## src/rtl/tdc_seq_pkg.sv

```systemverilog
// tdc_seq_pkg: shared state type, default header and parameter limits for the TDC byte sequencer.
package tdc_seq_pkg;
   typedef enum logic [2:0] {S_IDLE, S_HDR, S_DATA, S_CSUM, S_GAPW} tdc_state_e;
   localparam logic [7:0] TDC_HDR_DEF = 8'hA5;
   localparam int TDC_WB_MAX = 8;
   localparam int TDC_GAP_MAX = 15;
   localparam int TDC_CNT_W = 4;
endpackage

```

## src/rtl/tdc_gap_cnt.sv

```systemverilog
// tdc_gap_cnt: loadable down-counter timing the inter-byte wait; done while the count is zero.
module tdc_gap_cnt
   import tdc_seq_pkg::*;
(
   input  logic                 clk,
   input  logic                 reset,
   input  logic                 load_i,
   input  logic [TDC_CNT_W-1:0] val_i,
   output logic                 done_o
);
   logic [TDC_CNT_W-1:0] cnt_q, cnt_d;
   assign done_o = cnt_q == '0;
   always_comb cnt_d = load_i ? val_i : (done_o ? cnt_q : cnt_q - 1'b1);
   always_ff @(posedge clk) begin
      if (reset) cnt_q <= '0;
      else cnt_q <= cnt_d;
   end
endmodule

```

## src/rtl/tdc_byte_seq.sv

```systemverilog
// tdc_byte_seq: replays one hit word as a strobed byte frame (header, data MSB-first, optional checksum).
// Define TDC_SEQ_CSUM_EN to append an XOR checksum byte to every frame.
module tdc_byte_seq
   import tdc_seq_pkg::*;
#(
   parameter int         WORD_BYTES = 4,
   parameter int         GAP        = 0,
   parameter logic [7:0] HDR        = TDC_HDR_DEF
) (
   input  logic                    clk,
   input  logic                    reset,
   input  logic                    in_valid,
   input  logic [8*WORD_BYTES-1:0] in_data,
   output logic                    in_ready,
   output logic [7:0]              Dout,
   output logic                    en,
   output logic                    frame_done,
   output logic                    busy
);
   localparam int DW = 8*WORD_BYTES;
   localparam logic [TDC_CNT_W-1:0] GAP_LD = TDC_CNT_W'(GAP > 0 ? GAP - 1 : 0);
   if (WORD_BYTES < 1 || WORD_BYTES > TDC_WB_MAX || GAP < 0 || GAP > TDC_GAP_MAX) begin : g_bad_param
      $error("tdc_byte_seq: WORD_BYTES or GAP out of range");
   end
   tdc_state_e state_q, state_d, prev_q, prev_d, nxt_st;
   logic [DW-1:0] sr_q, sr_d;
   logic [TDC_CNT_W-1:0] idx_q, idx_d;
   logic [7:0] dout_q, dout_d, nxt_b;
   logic en_q, en_d, fd_q, fd_d, nxt_fd, more, emit, gap_ld, gap_done;
`ifdef TDC_SEQ_CSUM_EN
   logic [7:0] csum_q, csum_d;
`endif
   tdc_gap_cnt u_gap (.clk(clk), .reset(reset), .load_i(gap_ld), .val_i(GAP_LD), .done_o(gap_done));
   // prev_q remembers the last strobed byte kind so GAPW knows what comes next
   always_comb begin
      more = (prev_q == S_HDR || prev_q == S_DATA) && idx_q != '0;
      nxt_st = S_DATA;
      nxt_b = sr_q[DW-1 -: 8];
`ifdef TDC_SEQ_CSUM_EN
      nxt_fd = 1'b0;
      if (prev_q == S_DATA && idx_q == '0) begin
         more = 1'b1;
         nxt_st = S_CSUM;
         nxt_b = csum_q;
         nxt_fd = 1'b1;
      end
`else
      nxt_fd = idx_q == TDC_CNT_W'(1);
`endif
   end
   always_comb begin
      state_d = state_q;
      prev_d = prev_q;
      sr_d = sr_q;
      idx_d = idx_q;
      dout_d = dout_q;
      en_d = 1'b0;
      fd_d = 1'b0;
      gap_ld = 1'b0;
      emit = 1'b0;
`ifdef TDC_SEQ_CSUM_EN
      csum_d = csum_q;
`endif
      if (state_q == S_IDLE) begin
         if (in_valid && in_ready) begin
            state_d = S_HDR;
            prev_d = S_HDR;
            sr_d = in_data;
            idx_d = TDC_CNT_W'(WORD_BYTES);
            dout_d = HDR;
            en_d = 1'b1;
`ifdef TDC_SEQ_CSUM_EN
            csum_d = '0;
`endif
         end
      end else if (!more) state_d = S_IDLE;
      else if (state_q != S_GAPW && GAP > 0) begin
         state_d = S_GAPW;
         gap_ld = 1'b1;
      end else emit = state_q != S_GAPW || gap_done;
      if (emit) begin
         state_d = nxt_st;
         prev_d = nxt_st;
         dout_d = nxt_b;
         en_d = 1'b1;
         fd_d = nxt_fd;
         if (nxt_st == S_DATA) begin
            sr_d = sr_q << 8;
            idx_d = idx_q - 1'b1;
`ifdef TDC_SEQ_CSUM_EN
            csum_d = csum_q ^ nxt_b;
`endif
         end
      end
   end
   always_ff @(posedge clk) begin
      if (reset) begin
         state_q <= S_IDLE;
         prev_q <= S_IDLE;
         sr_q <= '0;
         idx_q <= '0;
         dout_q <= '0;
         en_q <= 1'b0;
         fd_q <= 1'b0;
`ifdef TDC_SEQ_CSUM_EN
         csum_q <= '0;
`endif
      end else begin
         state_q <= state_d;
         prev_q <= prev_d;
         sr_q <= sr_d;
         idx_q <= idx_d;
         dout_q <= dout_d;
         en_q <= en_d;
         fd_q <= fd_d;
`ifdef TDC_SEQ_CSUM_EN
         csum_q <= csum_d;
`endif
      end
   end
   assign in_ready = state_q == S_IDLE && !reset;
   assign busy = state_q != S_IDLE;
   assign Dout = dout_q;
   assign en = en_q;
   assign frame_done = fd_q;
endmodule

```

## config.mk

```make
export PLATFORM = ihp-sg13g2
export DESIGN_NAME = tdc_byte_seq
export DESIGN_NICKNAME = d
export VERILOG_FILES = /design/src/rtl/tdc_seq_pkg.sv /design/src/rtl/tdc_gap_cnt.sv /design/src/rtl/tdc_byte_seq.sv
export SDC_FILE = /design/constraint.sdc
export NUM_CORES = 1
export LEC_CHECK = 0
export BUFFER_PORTS_ARGS = -buffer_cell sg13g2_buf_2
export CAP_MARGIN = 20
export CORE_MARGIN = 20
export CORE_UTILIZATION = 40
export DETAILED_ROUTE_END_ITERATION = 10
export GPL_ROUTABILITY_DRIVEN = 1
export SLEW_MARGIN = 20
export SYNTH_ARGS = -nofsm -noshare
export SYNTH_HDL_FRONTEND = slang
export SYNTH_SLANG_ARGS = --single-unit
```

## constraint.sdc

```tcl
create_clock -name clk -period 1.67 [get_ports clk]
set_input_delay 0.0835 -clock clk [delete_from_list [all_inputs] [get_ports clk]]
set_output_delay 0.0835 -clock clk [all_outputs]
set_load 0.05 [all_outputs]
```

**Yosys cells after proc, flatten, opt, wreduce, memory -nomap -nowiden**

Cells that the tools add are included.

- Flip-flop bits (word level): 55
- Input port bits: 35
- Output and inout port bits: 12
- Logic and storage cells: 60

- $add $sub $neg: 2
- Equality and inequality tests: 8
- Multiplexer cells: 21
- Bitwise logic cells: 1
- Reduce and logical (&&, ||, !) cells: 18

Operators with widths:

| operator | count |
|---|---|
| $mux 32 | 3 |
| $mux 8 | 3 |
| $mux 4 | 3 |
| $mux 3 | 3 |
| $mux 2 | 4 |
| $reduce_and 2->1 | 4 |
| $sub 4x1->4 const B | 2 |
| $ne 3x3->1 const B | 2 |
| $mux 1 | 5 |
| $eq 4x1->1 const B | 1 |
| $logic_not 4->1 | 1 |
| $reduce_bool 2->1 | 2 |
| $reduce_bool 4->1 | 1 |
| $reduce_or 2->1 | 2 |
| $logic_and 1x1->1 | 3 |
| $logic_not 3->1 | 1 |
| $ne 3x1->1 const B | 1 |
| $reduce_bool 3->1 | 1 |
| $eq 2x1->1 const B | 1 |
| $eq 2x2->1 const B | 1 |
| $logic_or 1x1->1 | 2 |
| $ne 2x1->1 const B | 1 |
| $ne 2x2->1 const B | 1 |
| $logic_not 1->1 | 1 |
| $not 1->1 | 1 |

**Logic depth before layout (Yosys ltp)**

Gate-level depths: netlist of run 1.

- Depth after elaboration: 7
- Depth in mapped cells: 8
- Depth with buffers taken out: 5

**Worst setup path after synthesis of run 1**

No wires, ideal clock.

- Kind: register to register
- From: register state_q[0]
- To: register sr_q[0]
- Arrival time: 964 ps
- Setup slack: 580 ps
- Stages on the path, launching flop included: 8
- Clock period less this slack: 1,090 ps
- Path through: dfrbpq_1 nor3_2 nand2_2 inv_2 buf_8 buf_8 nand2_1 a21oi_1

RTL lines:

| element | line | RTL |
|---|---|---|
| from (decl) | tdc_byte_seq.sv:25 | `tdc_state_e state_q, state_d, prev_q, prev_d, nxt_st;` |
| from (signal assigned) | tdc_byte_seq.sv:109 | `state_q <= state_d;` |
| $logic_not 3->1 | tdc_byte_seq.sv:121 | `assign in_ready = state_q == S_IDLE && !reset;` |
| $logic_and 1x1->1 | tdc_byte_seq.sv:121 |  |
| via in_ready | tdc_byte_seq.sv:14 | `output logic in_ready,` |
| $logic_and 1x1->1 | tdc_byte_seq.sv:65 | `if (in_valid && in_ready) begin` |
| $reduce_bool 2->1 (no source line) | n/a |  |
| $reduce_and 2->1 (no source line) | n/a |  |
| to (signal assigned) | tdc_byte_seq.sv:111 | `sr_q <= sr_d;` |
| to (decl) | tdc_byte_seq.sv:26 | `logic [DW-1:0] sr_q, sr_d;` |

The timed path passes the listed nets, and every way through them passes these cells.
A chain may end at the register's enable or synchronous reset.

**Worst setup path in the final report of run 1**

- From: register prev_q[0]
- To: register sr_q[21]

- Cells in the longest elaborated chain, start to end: 7

RTL lines:

| element | line | RTL |
|---|---|---|
| from (decl) | tdc_byte_seq.sv:25 |  |
| from (signal assigned) | tdc_byte_seq.sv:110 | `prev_q <= prev_d;` |
| $eq 2x1->1 or $eq 2x2->1 (tied branches) | tdc_byte_seq.sv:36 | `more = (prev_q == S_HDR \|\| prev_q == S_DATA) && idx_q != '0;` |
| $logic_or 1x1->1 * | tdc_byte_seq.sv:36 |  |
| $logic_and 1x1->1 * | tdc_byte_seq.sv:36 |  |
| $mux 1 * | tdc_byte_seq.sv:76 | `end else if (!more) state_d = S_IDLE;` |
| $mux 1 * | tdc_byte_seq.sv:64 | `if (state_q == S_IDLE) begin` |
| $reduce_bool 2->1 (no source line) | n/a |  |
| $reduce_and 2->1 (no source line) | n/a |  |

Every way passes the cells marked *; elsewhere a longest branch is shown, timed or not.

==> results.cfg, run 1 <==
[grt]
grt_pass1_vias = 2031
grt_max_degree = 9
antenna_found_initial = 0
grt_usage = 0.0545
grt_pass1_wl_um = 12000
grt_overflow = 0

[cts]
clk_pin_slew_ns = 0.05
cts_hold_buf = 0
cts_tree = done
tritoncts.num_buffers = 9
cts-htree-levels = 3
cts-resized-gates = 0
clkLatencyLatePin_ns = 0.24
clock-sinks = 50
postCtsSetupBuffers = 0
cts-root-buf = buf_4
clockBufferDepth = 2

[drt]
vias = 1839
routed_wl_um = 7640
post_drt_via_cell_ratio = 5.30
ant_nets = 0
drt-initial-drc-count = 76
dr.pass1.iters = 4
wl_per_cell_um = 22.0
drcViolationCount = 0

[finish]
post-route-util = 0.514
final_cells = 347
fillers = 582
final_cell_area_mm2 = 0.00509
drive_above_1_share = 0.170
insertedDiodeCount = 0
syn2layout_area_growth_pct = 23.6
final_nets = 378

[sta]
drv_slew = 0
hold_viol_final = 0
skew_ns = 0.00495
hold_ws_ns = 0.0187
drv_fanout = 0
relSlewSlack = 0.889
min_period_ns = 1.26
finalWorstSetupSlack_ns = 0.410
finalSetupViolCount = 0
fin_tns_setup_ns = 0
timing.fmax_ghz = 0.793
min_period_over_period = 0.755
worst_slew_pin_slew_ns = 0.277
rsz0062_at_grt = false

[yosys]
synthCells = 228
yosysSeqAreaShare = 0.595
avgSynthCellArea_um2 = 18.0
yosys.area.top_type = dfrbpq_1
ys_types = 28
ys.flop_type = dfrbpq_1
netlist_top_cells_area = dfrbpq_1 (60%), a21oi_1 (8.6%), nand3_1 (6.6%)
ys_warn_count = 1
synth_top_area_share = 0.595
synth_most_common_cell = dfrbpq_1
syn_area_mm2 = 0.00412
synth-seq-cells = 50
synthTopCellsByCount = dfrbpq_1 (50), a21oi_1 (39), nand3_1 (30)

[die]
n_tap_cell = 0
design.core.area_mm2 = 0.00991
ioPinCount = 47
die_area_mm2 = 0.0200
row_count = 26
initial_core_util = 0.415
die_x_um = 141
die-height_um = 141

[run_status]
status = completed

[placement]
dp_hpwl_um = 5890
post-place-cells = 329
place_ws_ns = 0.412
port_buffers = 46
place_area_mm2 = 0.00488
gp_congestion = 0.524

[power_and_ir_drop]
leakage_nw = 317
power.density_mw_per_mm2 = 456
ir_drop_uv = 7740
fin_total_pwr_mw = 2.32

[worst_setup_path]
path_max_fanout = 8
cp_cell_sequence = xor2_1 > and3_1 > buf_1 > buf_1 > a22oi_1 > a21oi_1
setup.worst_path.end_class = flip-flop
cp_slowest_cell = dfrbpq_1
cp_slowest_stage_delay_ns = 0.22
critPathLaunchType = flip-flop
critPathRequiredTime_ns = 1.78
crit_path_frequent_cell = buf_1
crit_arrival_ns = 1.37
criticalPathCategory = reg2reg

[worst_hold_path]
hold_class = in2reg

[run]
maxCapViolCount = 0
==> layout make-up <==
type,instances,area (um2),share of cell area
Clock buffer,9,131,0.0257
Clock inverter,6,32.7,0.00642
Inverter,6,34.5,0.00678
Multi-Input combinational cell,150,1420,0.278
Sequential cell,50,2450,0.481
Tie cell,50,363,0.0713
Timing Repair Buffer,76,662,0.130
==> final timing paths <==
kind,startpoint,endpoint,slack (ns),cells past startpoint
max reg2reg,prev_q[0],sr_q[21],0.41,6
max,prev_q[0],sr_q[21],0.41,6
min,in_data[3],sr_q[3],0.02,3
min reg2reg,sr_q[30],Dout[6],0.30,2
==> cell usage in the layout, fill, tap and decap left out, drive strengths merged <==
master / count
or2: 1
buf: 82
tiehi: 50
nand3: 30
a221oi: 1
inv: 12
xnor2: 1
or4: 1
nand2b: 2
dlygate4sd3: 3
and4: 1
a22oi: 24
o21ai: 1
xor2: 1
dfrbpq: 50
nor4: 4
mux2: 1
a21oi: 39
nor3: 10
nand2: 21
and3: 2
nor2: 10
==> state kept, by name (all words and copies together) (netlist names) <==
register and flops:
Dout 8, en 1, frame_done 1, idx_q 4, prev_q 2, sr_q 32
state_q 2
==> routing by layer <==
layer,global-route usage,part of all wire,wire length [um],up-vias
Metal1,-,-,-,1038
Metal2,0.136,0.54,4130,786
Metal3,0.0881,0.45,3460,15
Metal4,0,0.0065,50,0
Metal5,0,0,0,-
==> power by group <==
group	total [mW]	switching, mW	internal, mW
Sequential	1.69	0.0151	1.67
Clock	0.476	0.266	0.209
Combinational	0.158	0.0979	0.0603
==> logic make-up (layout without fill, tap and decap cells) <==
| kind of cell | Yosys count | count (layout) | share of synthesized area |
|---|---|---|---|
| compound gates | 65 | 65 | 0.155 |
| xor+xnor | 2 | 2 | 0.00706 |
| buf+inv | 27 | 97 | 0.0591 |
| flops | 50 | 50 | 0.595 |
| mux | 1 | 1 | 0.00441 |
| other cells | 1 | 50 | 0.00176 |
| simple gates | 82 | 82 | 0.177 |
==> critical path, delay by kind of cell, from the launching register on <==
kind | cells | cell delay [ns]
flops | 1 | 0.22
buf+inv | 2 | 0.37
compound gates | 2 | 0.20
xor+xnor | 1 | 0.14
simple gates | 1 | 0.21
No activity file was read; power rests on OpenSTA's default activity.
==> run 2: changes to the inputs <==
==> constraint.sdc (replaced) <==
create_clock -name clk -period 1.05 [get_ports clk]
set_input_delay 0.0525 -clock clk [delete_from_list [all_inputs] [get_ports clk]]
set_output_delay 0.0525 -clock clk [all_outputs]
set_load 0.05 [all_outputs]
==> run 2 against run 1 <==
Against the previous run: global-route usage is 0.35 points higher; cell count is 7.8% higher; clock power is 57% higher; sequential cell count stayed put; fmax is 23% higher; sequential power is 59% higher; setup slack worse by 0.39 ns.
==> results.cfg, run 2 (same netlist as run 1, synthesis figures left out) <==
[worst_setup_path]
cp_slowest_stage_delay_ns = 0.22
criticalPathCategory = reg2reg
cp_cell_sequence = or4_1 > nand3_1 > buf_4 > buf_2 > nand2b_2 > buf_8 > a21oi_1
path_max_fanout = 8
crit_arrival_ns = 1.14
critPathLaunchType = flip-flop
setup.worst_path.end_class = flip-flop
cp_slowest_cell = or4_1
critPathRequiredTime_ns = 1.16

[finish]
register_area_mm2 = 0.00245
fillers = 555
insertedDiodeCount = 0
drive_above_1_share = 0.257
syn2layout_area_growth_pct = 37.1
final_cells = 374
multi_input_area_mm2 = 0.00146
largest_reg_flops = 32
final_cell_area_mm2 = 0.00564
final_nets = 405
layout_commonest_cell = buf_2
top_register = sr_q
mostFrequentLayoutCells = buf_2 (55), tiehi (50), dfrbpq_1 (48)

[drt]
wl_per_cell_um = 21.9
drt-initial-drc-count = 140
ant_nets = 0
routed_wl_um = 8200
post_drt_via_cell_ratio = 5.40
dr.pass1.iters = 4
drcViolationCount = 0
vias = 2018

[grt]
grt_pass1_wl_um = 12700
grt_max_degree = 9
grt_pass1_vias = 2014
antenna_found_initial = 0
grt_usage = 0.0580
grt_overflow = 0

[power_and_ir_drop]
power.density_mw_per_mm2 = 662
leakage_nw = 294
ir_drop_uv = 6100

[die]
die_area_mm2 = 0.0200
design.core.area_mm2 = 0.00991
n_tap_cell = 0
row_count = 26
ioPinCount = 47
die-height_um = 141
die_x_um = 141
initial_core_util = 0.415

[cts]
cts-htree-levels = 3
clk_pin_slew_ns = 0.05
cts_tree = done
clockBufferDepth = 2
clock-sinks = 50
clkLatencyLatePin_ns = 0.24
cts-root-buf = buf_4
tritoncts.num_buffers = 9

[sta]
rsz0062_at_grt = true
timing.fmax_ghz = 0.975
skew_ns = 0.00666
min_period_over_period = 0.977
drv_fanout = 0
worst_slew_pin_slew_ns = 0.164
hold_viol_final = 0
fin_tns_setup_ns = 0
min_period_ns = 1.03
hold_ws_ns = 0.0223
finalWorstSetupSlack_ns = 0.0243
finalSetupViolCount = 0
drv_slew = 0
relSlewSlack = 0.935

[placement]
port_buffers = 46
dp_hpwl_um = 6310
place_ws_ns = -0.0357
place_area_mm2 = 0.00508
gp_congestion = 0.519
post-place-cells = 341

[worst_hold_path]
hold_class = in2reg

[run]
maxCapViolCount = 0

[run_status]
status = completed
[run 2: cell types whose count changed in the layout (fill, tap and decap cells not counted), sizes merged]
cell / previous run / this run
dlygate4sd3: 3 / 10
buf: 82 / 102
[run 2: stage by stage]
stage | power (mW) | utilization
after floorplan | 2.88 | -
after global placement | 2.98 | 0.513
after detailed placement | 2.98 | 0.513
after CTS | 3.75 | 0.547
after global routing | 3.87 | 0.570
final | 3.74 | 0.570
[run 2: area by class of cell]
type	count	share of cell area
flip-flops and latches	50	0.435
multi-input cells	150	0.259
repair buffers	103	0.206
tie cells	50	0.0643
clock buffers	9	0.0232
inverters	6	0.00707
clock inverters	6	0.00579
[run 2: path summary, 6_finish.rpt]
check	start	endpoint	cells past startpoint	slack, ns
worst max-delay path	idx_q[1]	sr_q[6]	7	0.02
worst min-delay path	in_data[29]	sr_q[29]	3	0.02
worst max register to register	idx_q[1]	sr_q[6]	7	0.02
worst min register to register	sr_q[5]	sr_q[5]	2	0.30
[run 2: power by group]
part / internal [mW] / switching (mW)
registers: 2.66 / 0.0236
clock network: 0.333 / 0.416
logic: 0.134 / 0.171
total: 3.13 / 0.611
[run 2: layer usage]
layer / GRT usage / wire length, um / up-vias
Metal2: 0.159 / 4590 / 880
Metal5: 0 / 0 / -
Metal3: 0.0831 / 3390 / 43
Metal4: 0 / 225 / 0
Metal1: - / - / 1095
[run 2: what timing repair did]
action / 4_1_cts / 5_1_grt
gates resized for setup: 2 / 28
hold buffers: 9 / 1
hold endpoints to repair: 9 / 1
setup endpoints to repair: 16 / 38
pin swaps: 1 / 19
setup buffers: 3 / 5
[run 2: worst max-delay path, delay by kind of cell, from the launching register on]
family / cells / cell delay, ns
buffers and inverters: 3 / 0.29
AOI/OAI and AO/OA: 1 / 0.06
and+or+nand+nor: 3 / 0.35
DFF: 1 / 0.19
==> run 3: changes to the inputs <==
--- a/config.mk
+++ b/config.mk
@@ -11,6 +11,7 @@
 export CORE_UTILIZATION = 40
 export DETAILED_ROUTE_END_ITERATION = 10
 export GPL_ROUTABILITY_DRIVEN = 1
+export SETUP_SLACK_MARGIN = 0.2
 export SLEW_MARGIN = 20
 export SYNTH_ARGS = -nofsm -noshare
 export SYNTH_HDL_FRONTEND = slang
==> run 3 against run 2 <==
Against the previous run: sequential power barely moved; clock skew barely moved; clock power rose by 2%; wire length rose by 2.9%; largest cell class unchanged; largest power group unchanged; highest routed layer unchanged.
==> results.cfg, run 3 (same netlist as run 1, synthesis figures left out) <==
[finish]
final_nets = 413
largest_reg_flops = 32
fillers = 517
layout_commonest_cell = buf_2
insertedDiodeCount = 0
final_cells = 382
top_register = sr_q
multi_input_area_mm2 = 0.00158
syn2layout_area_growth_pct = 46.2
drive_above_1_share = 0.338
post-route-util = 0.607
mostFrequentLayoutCells = buf_2 (57), tiehi (50), dfrbpq_1 (43)
final_cell_area_mm2 = 0.00602
register_area_mm2 = 0.00246

[drt]
drt-initial-drc-count = 108
drcViolationCount = 0
metal2_length_um = 4820
metal3_length_um = 3480
wl_per_cell_um = 22.1
vias = 1992
routed-wl-metal4_um = 139
ant_nets = 0
routed_wl_um = 8440
dr.pass1.iters = 4
post_drt_via_cell_ratio = 5.21

[placement]
dp_hpwl_um = 6150
gp_congestion = 0.516
place_ws_ns = 0.0264
port_buffers = 46
post-place-cells = 343
place_area_mm2 = 0.00514

[sta]
drv_fanout = 0
drv_slew = 0
min_period_ns = 0.979
hold_viol_final = 0
worst_slew_pin_slew_ns = 0.183
finalWorstSetupSlack_ns = 0.0711
timing.fmax_ghz = 1.02
finalSetupViolCount = 0
relSlewSlack = 0.927
skew_ns = 0.00690
rsz0062_at_grt = true
min_period_over_period = 0.932

[die]
n_tap_cell = 0
design.core.area_mm2 = 0.00991
ioPinCount = 47
die_x_um = 141
die_area_mm2 = 0.0200
die-height_um = 141
initial_core_util = 0.415
row_count = 26

[cts]
cts-root-buf = buf_4
clock-sinks = 50
clkLatencyLatePin_ns = 0.24
cts-htree-levels = 3
clk_pin_slew_ns = 0.05
tritoncts.num_buffers = 9
clockBufferDepth = 2
cts_tree = done

[worst_setup_path]
critPathRequiredTime_ns = 1.17
crit_arrival_ns = 1.09
critPathLaunchType = flip-flop
path_max_fanout = 6
criticalPathCategory = reg2reg
setup.worst_path.end_class = flip-flop

[power_and_ir_drop]
power.density_mw_per_mm2 = 630
leakage_nw = 284
fin_total_pwr_mw = 3.79
ir_drop_uv = 4570

[grt]
grt_pass1_wl_um = 13000
grt_max_degree = 9
grt_usage = 0.0590
grt_overflow = 0
grt_pass1_vias = 2151
antenna_found_initial = 0

[run_status]
status = completed

[worst_hold_path]
hold_class = in2reg

[run]
maxCapViolCount = 0
==> run 3: stage by stage <==
| stage | TNS, ns | hold WS (ns) |
|---|---|---|
| 2_1_floorplan | -0.607 | 0.153 |
| 3_3_place_gp | 0 | 0.220 |
| 3_5_place_dp | 0 | 0.228 |
| 4_1_cts | 0 | 0.0122 |
| 5_1_grt | -0.0636 | 0.00359 |
| 6_report | 0 | 0.0279 |
==> run 3: worst max-delay path: stages (launching register included) <==
cell and delay [ns]:
dfrbpq_2 0.19, or4_1 0.21, and3_2 0.12, buf_8 0.09
buf_8 0.08, a22oi_1 0.08, a21oi_1 0.09
==> run 3: cell type report <==
class                           instances  area share
Timing Repair Buffer                  111       0.235
Sequential cell                        50       0.409
Tie cell                               50      0.0603
Inverter                                6     0.00663
Clock buffer                            9      0.0217
Multi-Input combinational cell        150       0.262
Clock inverter                          6     0.00543
==> run 3: final timing paths <==
check	depth (start not counted)	endpoint	from	slack, ns
setup / recovery	6	sr_q[15]	idx_q[1]	0.07
hold / removal	3	sr_q[12]	in_data[12]	0.03
setup reg to reg	6	sr_q[15]	idx_q[1]	0.07
hold reg to reg	2	Dout[4]	sr_q[28]	0.30
==> run 3: timing repair <==
action | in CTS | in global routing
setup buffers | 12 | 3
hold buffers | 9 | 0
pin swaps | 54 | 24
hold endpoints to repair | 9 | 0
endpoints found under the setup margin | 46 | 51
resized for setup | 43 | 25
==> run 3: where the power goes <==
group | internal, mW | switching [mW]
logic | 0.156 | 0.185
clock network | 0.333 | 0.433
registers | 2.66 | 0.0249
==> run 3: per-layer routing <==
metal	global-route usage	share of wire	up-vias
Metal5	0	0	-
Metal3	0.0892	0.41	20
Metal4	0	0.016	0
Metal1	-	-	1115
Metal2	0.155	0.57	857
